[src/rtl/squash_input_conditioner_if.sv]
// rtl/squash_input_conditioner_if.sv - button/control bundle between board buttons and the squash conditioner
//
// Purpose: carries the four raw player buttons and the four conditioned
// controls that feed the solo_squash game core.
//
// Signals (all active low):
//   btn_pause_n, btn_new_game_n, btn_down_n, btn_up_n : raw, asynchronous buttons
//   pause_n, new_game_n, down_key_n, up_key_n          : conditioned, clk-synchronous controls
//
// Modports:
//   master : board/stimulus side, drives the raw buttons, observes the controls
//   slave  : conditioner side, receives the raw buttons, drives the controls
interface squash_input_conditioner_if;
  logic btn_pause_n;
  logic btn_new_game_n;
  logic btn_down_n;
  logic btn_up_n;
  logic pause_n;
  logic new_game_n;
  logic down_key_n;
  logic up_key_n;

  modport master (
    output btn_pause_n,
    output btn_new_game_n,
    output btn_down_n,
    output btn_up_n,
    input  pause_n,
    input  new_game_n,
    input  down_key_n,
    input  up_key_n
  );

  modport slave (
    input  btn_pause_n,
    input  btn_new_game_n,
    input  btn_down_n,
    input  btn_up_n,
    output pause_n,
    output new_game_n,
    output down_key_n,
    output up_key_n
  );
endinterface

[src/rtl/squash_input_conditioner.sv]
// rtl/squash_input_conditioner.sv - synchronise, debounce and arbitrate the solo_squash player buttons
//
// Purpose: turns four bouncy asynchronous active-low buttons into clean
// synchronous active-low controls for the game core. Every button goes
// through a SYNC_STAGES-deep synchroniser and a tick-based debouncer that
// needs DEBOUNCE_TICKS consecutive differing ticks to accept a new level.
// Pressing up and down together produces no motion.
//
// Optional feature macro: SQUASH_PAUSE_TOGGLE_EN
//   defined   : a debounced pause press toggles a paused register, a debounced
//               new-game press clears it (clear wins), pause_n = ~paused.
//   undefined : pause_n follows the debounced pause button (hold to pause).
//
// Ports:
//   clk   : 25 MHz pixel clock shared with the game core
//   reset : asynchronous, active-high reset
//   io    : squash_input_conditioner_if.slave (raw buttons in, controls out)
module squash_input_conditioner #(
  parameter int SYNC_STAGES    = 2,
  parameter int TICK_DIV       = 25000,
  parameter int DEBOUNCE_TICKS = 10
) (
  input  logic                          clk,
  input  logic                          reset,
  squash_input_conditioner_if.slave     io
);

  localparam int PW = $clog2(TICK_DIV);
  localparam int CW = $clog2(DEBOUNCE_TICKS);

  localparam logic [PW-1:0] TICK_LAST = PW'(TICK_DIV - 1);
  localparam logic [CW-1:0] CNT_LAST  = CW'(DEBOUNCE_TICKS - 1);

  localparam int BTN_PAUSE = 0;
  localparam int BTN_NEW   = 1;
  localparam int BTN_DOWN  = 2;
  localparam int BTN_UP    = 3;

  logic [3:0] raw;
  logic [3:0] sample;
  logic [3:0] stable;
  logic [3:0] accept;

  assign raw = {io.btn_up_n, io.btn_down_n, io.btn_new_game_n, io.btn_pause_n};

  // Shared sample-tick prescaler: one tick every TICK_DIV clocks.
  logic [PW-1:0] presc;
  logic          tick;

  assign tick = (presc == TICK_LAST);

  always_ff @(posedge clk or posedge reset) begin
    if (reset) begin
      presc <= '0;
    end else if (tick) begin
      presc <= '0;
    end else begin
      presc <= presc + 1'b1;
    end
  end

  for (genvar i = 0; i < 4; i++) begin : g_btn
    logic [SYNC_STAGES-1:0] sync_q;
    logic                   s_q;
    logic [CW-1:0]          c_q;

    // Reset to 1 so a released button never looks pressed after reset.
    always_ff @(posedge clk or posedge reset) begin
      if (reset) begin
        sync_q <= '1;
      end else begin
        sync_q <= {sync_q[SYNC_STAGES-2:0], raw[i]};
      end
    end

    assign sample[i] = sync_q[SYNC_STAGES-1];

    // c_q counts ticks seen since the sample last agreed with the stable
    // state; the tick that would take it past CNT_LAST accepts the change.
    assign accept[i] = (sample[i] != s_q) && tick && (c_q == CNT_LAST);

    always_ff @(posedge clk or posedge reset) begin
      if (reset) begin
        s_q <= 1'b1;
        c_q <= '0;
      end else if (sample[i] == s_q) begin
        c_q <= '0;
      end else if (accept[i]) begin
        s_q <= sample[i];
        c_q <= '0;
      end else if (tick) begin
        c_q <= c_q + 1'b1;
      end
    end

    assign stable[i] = s_q;
  end

  logic both_pressed;
  assign both_pressed = ~stable[BTN_UP] & ~stable[BTN_DOWN];

`ifdef SQUASH_PAUSE_TOGGLE_EN
  // An accept with a low sample is exactly the cycle the stable state
  // falls 1->0, i.e. a debounced press.
  logic paused_q;
  logic pause_press;
  logic new_press;

  assign pause_press = accept[BTN_PAUSE] & ~sample[BTN_PAUSE];
  assign new_press   = accept[BTN_NEW]   & ~sample[BTN_NEW];

  always_ff @(posedge clk or posedge reset) begin
    if (reset) begin
      paused_q <= 1'b0;
    end else if (new_press) begin
      paused_q <= 1'b0;
    end else if (pause_press) begin
      paused_q <= ~paused_q;
    end
  end
`endif

  logic pause_q;
  logic new_q;
  logic down_q;
  logic up_q;

  always_ff @(posedge clk or posedge reset) begin
    if (reset) begin
      pause_q <= 1'b1;
      new_q   <= 1'b1;
      down_q  <= 1'b1;
      up_q    <= 1'b1;
    end else begin
`ifdef SQUASH_PAUSE_TOGGLE_EN
      pause_q <= ~paused_q;
`else
      pause_q <= stable[BTN_PAUSE];
`endif
      new_q   <= stable[BTN_NEW];
      // Both directions held cancel out; releasing one lets the other
      // through on the next cycle.
      down_q  <= both_pressed | stable[BTN_DOWN];
      up_q    <= both_pressed | stable[BTN_UP];
    end
  end

  assign io.pause_n    = pause_q;
  assign io.new_game_n = new_q;
  assign io.down_key_n = down_q;
  assign io.up_key_n   = up_q;

endmodule

[src/flat_wrapper.sv]
// flat-port wrapper written by rule: the top's interface ports become plain ports
module squash_input_conditioner_flat 
#(
  parameter int SYNC_STAGES    = 2,
  parameter int TICK_DIV       = 25000,
  parameter int DEBOUNCE_TICKS = 10
)
  (clk, reset, io_btn_pause_n, io_btn_new_game_n, io_btn_down_n, io_btn_up_n, io_pause_n, io_new_game_n, io_down_key_n, io_up_key_n);
  squash_input_conditioner_if io_i ();
  input  logic clk;
  input  logic reset;
  input wire logic [$bits(io_i.btn_pause_n)-1:0] io_btn_pause_n;
  input wire logic [$bits(io_i.btn_new_game_n)-1:0] io_btn_new_game_n;
  input wire logic [$bits(io_i.btn_down_n)-1:0] io_btn_down_n;
  input wire logic [$bits(io_i.btn_up_n)-1:0] io_btn_up_n;
  output wire logic [$bits(io_i.pause_n)-1:0] io_pause_n;
  output wire logic [$bits(io_i.new_game_n)-1:0] io_new_game_n;
  output wire logic [$bits(io_i.down_key_n)-1:0] io_down_key_n;
  output wire logic [$bits(io_i.up_key_n)-1:0] io_up_key_n;
  assign io_i.btn_pause_n = io_btn_pause_n;
  assign io_i.btn_new_game_n = io_btn_new_game_n;
  assign io_i.btn_down_n = io_btn_down_n;
  assign io_i.btn_up_n = io_btn_up_n;
  assign io_pause_n = io_i.pause_n;
  assign io_new_game_n = io_i.new_game_n;
  assign io_down_key_n = io_i.down_key_n;
  assign io_up_key_n = io_i.up_key_n;
  squash_input_conditioner #(.SYNC_STAGES(SYNC_STAGES), .TICK_DIV(TICK_DIV), .DEBOUNCE_TICKS(DEBOUNCE_TICKS)) u_core (.clk(clk), .reset(reset), .io(io_i));
endmodule
[config.mk]
export PLATFORM = ihp-sg13g2
export DESIGN_NAME = squash_input_conditioner_flat
export DESIGN_NICKNAME = d
export VERILOG_FILES = /design/src/rtl/squash_input_conditioner_if.sv /design/src/rtl/squash_input_conditioner.sv /design/src/flat_wrapper.sv
export SDC_FILE = /design/constraint.sdc
export NUM_CORES = 1
export LEC_CHECK = 0
export BUFFER_PORTS_ARGS = -buffer_cell sg13g2_buf_2
export CAP_MARGIN = 40
export CORE_ASPECT_RATIO = 1.5
export CORE_MARGIN = 35
export CORE_UTILIZATION = 55
export CTS_CLUSTER_DIAMETER = 150
export CTS_CLUSTER_SIZE = 4
export DETAILED_ROUTE_END_ITERATION = 12
export GPL_TIMING_DRIVEN = 0
export PLACE_DENSITY = 0.81
export SYNTH_ARGS = -nofsm -noshare
export SYNTH_HDL_FRONTEND = slang
export SYNTH_SLANG_ARGS = --single-unit
[constraint.sdc]
create_clock -name clk -period 1.8 [get_ports clk]
set_clock_uncertainty 0.2 [all_clocks]
set_input_delay 0.27 -clock clk [delete_from_list [all_inputs] [get_ports clk]]
set_output_delay 0.27 -clock clk [all_outputs]
set_load 0.05 [all_outputs]
# Word-level counts from Yosys, hierarchy flattened
# Cells that the tools add are included.
[word_totals]
regBits = 47
latchBits = 0
mem_bits_rw = 0
rom_bits = 0
input_bits = 6
output_inout_bits = 4
word_cells = 73
mem_count = 0
[classes]
add_sub_neg = 5
n_mul = 0
div_mod_pow = 0
n_lt_le_gt_ge = 0
n_eq_ne = 13
shift = 0
muxes = 13
bitwise_logic = 9
n_reduce_logical = 16
[ops]
columns = ["op", "n"]
rows = [
  ["4-bit two-way mux", 12],
  ["4-bit by 1-bit adder with 4-bit output (second input constant)", 4],
  ["4-bit equality test (second input constant)", 4],
  ["15-bit by 1-bit adder with 15-bit output (second input constant)", 1],
  ["15-bit equality test (second input constant)", 1],
  ["15-bit two-way mux", 1],
  ["3-bit nonzero test", 4],
  ["1-bit logical AND", 8],
  ["2-bit AND reduction", 4],
  ["1-bit inverter", 6],
  ["1-bit equality test", 4],
  ["1-bit != test", 4],
  ["1-bit OR", 2],
  ["1-bit bitwise AND", 1],
]

# Depth between registers and ports, before layout
# Gate-level depths: netlist of run 1.
[depth]
ltp_word = 5
ltp_mapped = 6

# Worst setup path before layout of run 1
# OpenSTA, ideal clock, no wires.
[synth_timing]
path_type = "register to register"
start = "register u_core.presc[13]"
end = "register u_core.g_btn[3].s_q"
arrival_time_ns = 0.937
required_ns = 1.478
path_slack_ns = 0.541
stages_incl_launch_ff = 7
n_path_buf = 2
synth_period_minus_slack_ns = 1.259
cell_sequence = "dfrbpq_1 -> nor2b_1 -> nand4_1 -> buf_2 -> buf_2 -> nor3_1 -> mux2_1"
[synth_via]
elab_chain_len = 4
[synth_rtl]
columns = ["item", "line", "text"]
rows = [
  ["from (decl)", "squash_input_conditioner.sv:47", "logic [PW-1:0] presc;"],
  ["from (signal assigned)", "squash_input_conditioner.sv:58", "presc <= presc + 1'b1;"],
  ["15-bit equality test", "squash_input_conditioner.sv:50", "assign tick = (presc == TICK_LAST);"],
  ["1-bit logical AND (2 in series)", "squash_input_conditioner.sv:80", "assign accept[i] = (sample[i] != s_q) && tick && (c_q == CNT_LAST);"],
  ["2-bit AND reduction (no line)", "n/a", ""],
  ["to (signal assigned)", "squash_input_conditioner.sv:89", "s_q <= sample[i];"],
  ["to (decl)", "squash_input_conditioner.sv:64", "logic s_q;"],
]
# No other way between the ends.
# A chain may end at the register's enable or synchronous reset.

# Final worst setup path of run 1
[layout_timing]
start = "register u_core.presc[0]"
end = "register u_core.g_btn[1].s_q"
[layout_via]
elab_chain_len = 4
[layout_rtl]
columns = ["item", "line"]
rows = [
  ["15-bit equality test", "squash_input_conditioner.sv:50"],
  ["1-bit logical AND (2 in series)", "squash_input_conditioner.sv:80"],
  ["2-bit AND reduction (no line)", "n/a"],
  ["to (signal assigned)", "squash_input_conditioner.sv:89"],
  ["to (decl)", "squash_input_conditioner.sv:64"],
]
# No other way between the ends.

==> results of run 1 <==
[worst max-delay path: cells and delay by family, from the launching register on]
family | cells | cell delay, ps
multiplexers | 1 | 170
buffers and inverters | 3 | 340
flip-flops | 1 | 190
AND/OR/NAND/NOR | 3 | 620
[area by class of cell]
class                      instances  area, µm²  share of cell area
clock buffer                       9        131              0.0289
clock inverter                     1       5.44             0.00120
inverter                          15       81.6              0.0180
multi-input combinational        154       1680               0.370
timing repair buffer              26        259              0.0573
buffer                             6       70.8              0.0156
sequential                        47       2300               0.509
[cell usage after synthesis, types with 3 or more instances]
cell type	count
a21o_1	4
a21oi_1	9
and2_1	3
and4_1	7
dfrbpq_1	47
inv_1	15
mux2_1	8
nand2_1	12
nand3_1	14
nand3b_1	7
nand4_1	7
nor2_1	12
nor2b_1	18
nor3_1	9
o21ai_1	13
or4_1	8
xnor2_1	10
xor2_1	7
[stage by stage]
stage               power (mW)  hold WS (ps)  cell area [µm²]  instances
CTS                       1.85          1.02             4530        258
detailed placement        1.45         -14.1             4290        242
finish                    1.83         0.817             4530        258
global route              1.89          11.1             4530        258
floorplan                 1.44         -16.4             4130        222
global placement          1.45         -16.2             4210        231
[layer usage]
layer / track usage / vias up
Metal1: - / 888
Metal2: 0.104 / 732
Metal3: 0.0474 / 15
Metal4: 0 / 0
Metal5: 0 / -
[sequential cells by signal (all words and copies together) (netlist names)]
signal	count
u_core.io.up_key_n	1
u_core.io.down_key_n	1
u_core.g_btn.s_q	4
u_core.io.pause_n	1
u_core.g_btn.sync_q	8
u_core.g_btn.c_q	16
u_core.presc	15
u_core.io.new_game_n	1
[how the worst max path moves through the flow]
stage,from,to,slack (ps)
after floorplan,reset,u_core.g_btn[0].c_q[0]$_DFFE_PP0P_,300
after global placement,reset,u_core.io.down_key_n$_DFF_PP1_,-60
after detailed placement,u_core.presc[0]$_DFF_PP0_,u_core.g_btn[1].s_q$_DFFE_PP1P_,180
after CTS,u_core.presc[0]$_DFF_PP0_,u_core.g_btn[1].s_q$_DFFE_PP1P_,170
after global routing,u_core.presc[0]$_DFF_PP0_,u_core.g_btn[1].s_q$_DFFE_PP1P_,80
final,u_core.presc[0]$_DFF_PP0_,u_core.g_btn[1].s_q$_DFFE_PP1P_,170
[cell families after synthesis]
logic type	synth area share
compound gates	0.0606
flops	0.557
simple gates	0.250
mux	0.0351
xor+xnor	0.0597
buf+inv	0.0369
[report_power, final]
part	switching, mW	total (mW)	internal, mW
sequential	0.00215	1.40	1.40
combinational	0.0221	0.0367	0.0146
clock	0.207	0.393	0.185
total	0.232	1.83	1.60
==> qor.yml, run 1 <==
yosys.area.top_type: "dfrbpq_1"
path_clk_slew_ps: 40
vias_per_cell: 6.34
slowest_delay_ps: 280
num-fill-cells: 364
cts_resized: 0
die_w_um: 141
path_class: "reg2reg"
end_kind: "flip-flop"
start_util: 0.574
final_cell_mix: "dfrbpq_1, nor2b_1, inv_1, nand3_1"
drc_errors: 0
setup_slack_ps: 170
synthToLayoutAreaGrowth_pct: 9.57
cts_setup_buffers: 0
routed_wl_um: 6220
r2r_slack_ps: 170
wl_metal3_um: 2250
slew_violations: 0
post-route-period-util: 0.905
numCtsBuffers: 9
netlist_instances: 222
yosysSeqAreaShare: 0.557
reg2reg_to: "u_core.g_btn[1].s_q$_DFFE_PP1P_"
clock_sinks: 47
whs_endpoint: "u_core.g_btn[0].sync_q[1]$_DFF_PP1_"
pin_count: 10
drv_cap: 0
antenna_found_initial: 0
tapCellCount: 0
htreeDepth: 3
die_y_um: 176
place_congestion: 0.456
drv_fanout: 0
cp.required_ps: 1710
crit-reg2reg-launch: "u_core.presc[0]$_DFF_PP0_"
final_core_util: 0.629
p_per_area_nw_per_um2: 405
cts_buffer_depth: 2
slowest_stage: "nor4_2"
wl_metal4_um: 140
row_count: 27
dr.pass1.iters: 4
first_global_vias: 1669
startpoint_type: "flip-flop"
worst_pin_slew_ps: 341
overflow: 0
p_leak_nw: 187
irDropWorstVdd_uv: 2100
reg2reg_depth: 7
layout-drive-gt1-share: 0.0930
yosys_register_bits: 47
avgSynthCellArea_um2: 18.6
fin_nets: 265
path_cells: "buf_8, buf_1, nand3_1, buf_4, nor4_2, nand4_1, mux2_1"
hold_depth: 0
timing.slew.headroom: 0.864
diodes: 0
crit_fanout: 8
syn_area_um2: 4130
grt_max_degree: 9
clkLatencyLatePin_ps: 230
tns_ps: 0
ys_types: 28
min_from: "u_core.g_btn[0].sync_q[0]$_DFF_PP1_"
cts_tree: "built"
die-area_um2: 24800
syn_nets: 228
rsz0062_at_grt: "no"
hold_buffers: 6
drt_iter0_drc: 113
wl_metal2_um: 3840
core_area_um2: 7200
outcome: "finished clean"
wl_per_cell_um: 24.1
yosys-top-cells-area: "dfrbpq_1, nor2b_1, mux2_1"
dp_hpwl_um: 4590
hold_viol: 0
max_freq_ghz: 0.614
ant_nets: 0
min_period_ps: 1630
grt_pass1_wl_um: 10200
highest_layer: "Metal4"
synth_flop_cell: "dfrbpq_1"
final_common_cell: "dfrbpq_1"
num_vias: 1635
synth_warnings: 1
synth.top_cell.area_share: 0.557
cts-root-buf: "buf_4"
gr-usage-all-layers: 0.0364
post-place-ws_ps: 184
worst_hold_path_type: "reg2reg"
setup_violations: 0
port-buffer-count: 9
worstPathArrival_ps: 1540
Power figures use the tool's default switching activity.
==> run 2, diff against run 1 <==
CORE_UTILIZATION = 60   (was 55)
PLACE_DENSITY = 0.87   (was 0.81)
==> qor.yml, run 2 (same netlist as run 1, synthesis figures left out) <==
outcome: "finished with violations"
violations: "hold timing"
fin_nets: 266  # +0.38%
pin_count: 10  # unchanged
startpoint_type: "flip-flop"
path_class: "reg2reg"
setup_violations: 0  # unchanged
min_period_ps: 1610  # -22.3 ps
cts_buffer_depth: 2  # unchanged
tns_ps: 0  # unchanged
final_core_util: 0.682  # +0.0530
wl_metal3_um: 2040  # -9.3%
crit_fanout: 8  # unchanged
numCtsBuffers: 9  # unchanged
hold_viol: 1  # +1
clkLatencyLatePin_ps: 220  # about the same
p_leak_nw: 156  # -17%
vias_per_cell: 6.37  # +0.59%
worst_pin_slew_ps: 340  # -1.59 ps
gr-usage-all-layers: 0.0359  # -0.000525
post-route-period-util: 0.893  # -0.0124
port-buffer-count: 9  # unchanged
start_util: 0.621  # +0.0474
core_area_um2: 6650  # -7.6%
top_regs: "u_core.g_btn.c_q: 16 flops, u_core.presc: 15 flops, u_core.g_btn.sync_q: 8 flops"
num-fill-cells: 311  # -15%
dr.pass1.iters: 5  # +1
final_common_cell: "dfrbpq_1"
worst_hold_path_type: "reg2reg"
drt_iter0_drc: 113  # unchanged
irDropWorstVdd_uv: 4300  # +100%
ant_nets: 0  # unchanged
final_cell_mix: "dfrbpq_1, nor2b_1, inv_1, buf_1, nand3_1"
path_clk_slew_ps: 40  # about the same
wl_metal4_um: 122  # -13%
rsz0062_at_grt: "no"
antenna_found_initial: 0  # unchanged
wl_per_cell_um: 22.8  # -5.4%
num_vias: 1651  # +0.98%
die-area_um2: 23600  # -4.7%
synthToLayoutAreaGrowth_pct: 9.75
die_y_um: 172  # -2.6%
drv_fanout: 0  # unchanged
clock_sinks: 47  # unchanged
p_per_area_nw_per_um2: 405  # about the same
grt_pass1_wl_um: 9770  # -4.2%
layout-drive-gt1-share: 0.0927  # -0.000359
drv_cap: 0  # unchanged
wl_metal2_um: 3730  # -2.7%
slew_violations: 0  # unchanged
die_w_um: 138  # -2.1%
largest_register: "u_core.g_btn.c_q"
row_count: 26  # -3.7%
routed_wl_um: 5910  # -5.0%
timing.slew.headroom: 0.865  # about the same
setup_slack_ps: 192  # +22.3 ps
placed_area_um2: 4300  # +0.17%
fin_hold_ws_ps: -1.35  # -2.17 ps
max_freq_ghz: 0.622  # +1.4%
first_global_vias: 1635  # -2.0%
cp.required_ps: 1710  # about the same
place_congestion: 0.465  # +2.0%
tapCellCount: 0  # unchanged
post-place-ws_ps: 213  # +29.3 ps
largest_reg_flops: 16  # unchanged
cts_tree: "built"
overflow: 0  # unchanged
dp_hpwl_um: 4360  # -5.0%
cts-root-buf: "buf_4"
worstPathArrival_ps: 1510  # -30 ps
diodes: 0  # unchanged
grt_max_degree: 9  # unchanged
final_area_um2: 4530  # +0.16%
drc_errors: 0  # unchanged
end_kind: "flip-flop"
htreeDepth: 3  # unchanged
highest_layer: "Metal5"
## run 2: report_power, final
part | internal, mW | switching, mW
Combinational | 0.0149 | 0.0216
Sequential | 1.40 | 0.00216
Clock | 0.185 | 0.211
Total | 1.60 | 0.234
## run 2: routing by layer
layer,vias up,track usage
Metal5,-,0
Metal4,2,0
Metal3,24,0.0435
Metal2,743,0.109
Metal1,882,-
## run 2: through the flow
step / std cells / power (mW)
6_report: 259 / 1.84
5_1_grt: 259 / 1.89
4_1_cts: 259 / 1.85
3_5_place_dp: 243 / 1.45
3_3_place_gp: 231 / 1.45
2_1_floorplan: 222 / 1.44
## run 2: timing repair
item                                    CTS  global route
endpoints found under the setup margin    0             0
endpoints found under the hold margin     6             0
hold buffers                              6             0
resized for setup                         0             0
setup buffers                             0             0
## run 2: critical path, cell delays in order (launching register included)
cell and delay, ps:
dfrbpq_1 230, and2_1 140, nand4_1 120, buf_2 150
buf_2 110, buf_1 150, nor3_1 190, mux2_1 200
## run 2: area by class of cell
type                            instances  area (µm²)  area share
Sequential cell                        47        2300       0.508
Timing Repair Buffer                   27         267      0.0588
Inverter                               15        81.6      0.0180
Clock inverter                          1        5.44     0.00120
Buffer                                  6        70.8      0.0156
Clock buffer                            9         131      0.0288
Multi-Input combinational cell        154        1680       0.370
## run 2: final timing paths
check	end	from	slack [ps]	cells after the start
max	u_core.g_btn[3].c_q[2]$_DFFE_PP0P_	u_core.presc[8]$_DFF_PP0_	190	7
min	u_core.g_btn[1].sync_q[1]$_DFF_PP1_	u_core.g_btn[1].sync_q[0]$_DFF_PP1_	-1	0
max reg2reg	u_core.g_btn[3].c_q[2]$_DFFE_PP0P_	u_core.presc[8]$_DFF_PP0_	190	7
min reg2reg	u_core.g_btn[1].sync_q[1]$_DFF_PP1_	u_core.g_btn[1].sync_q[0]$_DFF_PP1_	-1	0
max in group asynchronous	u_core.g_btn[0].c_q[1]$_DFFE_PP0P_	reset	870	4
min in group asynchronous	u_core.presc[12]$_DFF_PP0_	reset	230	3
==> run 3, diff against run 2 <==
BUFFER_PORTS_ARGS = -buffer_cell sg13g2_buf_4   (was -buffer_cell sg13g2_buf_2)
==> qor.yml, run 3 (same netlist as run 1, synthesis figures left out) <==
largest_register: "u_core.g_btn.c_q"
largest_reg_flops: 16  # unchanged
core_area_um2: 6650  # unchanged
clock_sinks: 47  # unchanged
tapCellCount: 0  # unchanged
p_leak_nw: 154  # -1.0%
reg2reg_depth: 7  # unchanged
die-area_um2: 23600  # unchanged
start_util: 0.621  # unchanged
drv_fanout: 0  # unchanged
num-fill-cells: 301  # -3.2%
wl_per_cell_um: 23.7  # +3.7%
port-buffer-count: 9  # unchanged
die_w_um: 138  # unchanged
crit_fanout: 8  # unchanged
drt_iter0_drc: 139  # +23%
place_congestion: 0.465  # unchanged
row_count: 26  # unchanged
timing.slew.headroom: 0.862  # -0.00213
cts_setup_buffers: 0  # unchanged
post-place-ws_ps: 214  # +0.886 ps
ant_nets: 0  # unchanged
overflow: 0  # unchanged
worst_pin_slew_ps: 345  # +5.34 ps
outcome: "finished clean"
fin_nets: 266  # unchanged
grt_pass1_wl_um: 9810  # +0.44%
irDropWorstVdd_uv: 2220  # -48%
drc_errors: 0  # unchanged
multiInputGateArea_um2: 1680  # unchanged
dp_hpwl_um: 4410  # +1.3%
diodes: 0  # unchanged
path_class: "reg2reg"
rsz0062_at_grt: "no"
cts_tree: "built"
antenna_found_initial: 0  # unchanged
min_period_ps: 1640  # +33.6 ps
routed_wl_um: 6130  # +3.7%
first_global_vias: 1567  # -4.2%
top_regs: "u_core.g_btn.c_q: 16 flops, u_core.presc: 15 flops, u_core.g_btn.sync_q: 8 flops"
numCtsBuffers: 9  # unchanged
end_kind: "flip-flop"
final_cell_mix: "dfrbpq_1, buf_4, nor2b_1, inv_1, nand3_1"
final_common_cell: "dfrbpq_1"
setup_violations: 0  # unchanged
seqCellArea_um2: 2300  # unchanged
final_core_util: 0.690  # +0.00873
setup_slack_ps: 159  # -33.6 ps
startpoint_type: "flip-flop"
layout-drive-gt1-share: 0.0927  # unchanged
hold_depth: 0  # unchanged
worstPathArrival_ps: 1550  # +40 ps
finalPower_mw: 1.85  # +0.49%
hold_viol: 0  # -1
drv_cap: 0  # unchanged
path_clk_slew_ps: 50  # about the same
cts_buffer_depth: 2  # unchanged
worst_hold_path_type: "reg2reg"
htreeDepth: 3  # unchanged
vias_per_cell: 6.58  # +3.2%
cp.required_ps: 1710  # about the same
gr-usage-all-layers: 0.0363  # +0.000376
pin_count: 10  # unchanged
die_y_um: 172  # unchanged
slew_violations: 0  # unchanged
max_freq_ghz: 0.609  # -2.0%
post-route-period-util: 0.912  # +0.0187
p_per_area_nw_per_um2: 402  # -0.78%
num_vias: 1704  # +3.2%
clkLatencyLatePin_ps: 230  # about the same
dr.pass1.iters: 4  # -1
cts-root-buf: "buf_4"
synthToLayoutAreaGrowth_pct: 11.2
grt_max_degree: 9  # unchanged
==> run 3: changes by cell type in the layout (fill, tap and decap cells not counted) <==
cell | previous run | this run
dlygate4sd3_1 | 6 | 7
buf_2 | 11 | 2
buf_1 | 14 | 13
buf_4 | 10 | 19
==> run 3: timing repair <==
item / in CTS / in global routing
hold buffers: 7 / 0
endpoints found under the hold margin: 7 / 0
resized for setup: 0 / 0
==> run 3: critical path: stages, from the launching register on <==
cell,delay [ps]
dfrbpq_1,190
buf_8,70
buf_1,140
nand3_1,100
buf_4,110
nor4_2,280
nand4_1,250
mux2_1,170
==> run 3: layout make-up <==
type / count / share of cell area
multi-input combinational: 154 / 0.365
inverter: 15 / 0.0178
sequential: 47 / 0.501
clock inverter: 1 / 0.00119
timing repair buffer: 27 / 0.0707
buffer: 6 / 0.0154
clock buffer: 9 / 0.0284
==> run 3: path summary, 6_finish.rpt <==
check	startpoint	end	slack (ps)
max	u_core.presc[0]$_DFF_PP0_	u_core.g_btn[0].s_q$_DFFE_PP1P_	160
min	u_core.g_btn[1].sync_q[0]$_DFF_PP1_	u_core.g_btn[1].sync_q[1]$_DFF_PP1_	4
max reg2reg	u_core.presc[0]$_DFF_PP0_	u_core.g_btn[0].s_q$_DFFE_PP1P_	160
min reg2reg	u_core.g_btn[1].sync_q[0]$_DFF_PP1_	u_core.g_btn[1].sync_q[1]$_DFF_PP1_	4
max in group asynchronous	reset	u_core.io.new_game_n$_DFF_PP1_	710
min in group asynchronous	reset	u_core.presc[12]$_DFF_PP0_	180
==> run 3: metrics by stage <==
stage | cell area, µm² | hold slack (ps) | cells | setup TNS (ps)
final | 4590 | 3.90 | 259 | 0
after global routing | 4590 | 9.80 | 259 | 0
after CTS | 4590 | 5.64 | 259 | 0
after detailed placement | 4340 | -15.2 | 242 | 0
after global placement | 4260 | -16.1 | 231 | -1250
after floorplan | 4130 | -16.4 | 222 | 0
==> run 3: where the power goes <==
group	internal, mW	switching [mW]	total [mW]
Sequential	1.40	0.00219	1.40
Combinational	0.0181	0.0221	0.0402
Clock	0.185	0.216	0.401
==> run 3: routing by layer <==
metal   wire length [µm]  up-vias  global-route usage
Metal5                 0        -                   0
Metal4               160        0                   0
Metal3              2190       42              0.0433
Metal2              3780      777               0.111
Metal1                 -      885                   -
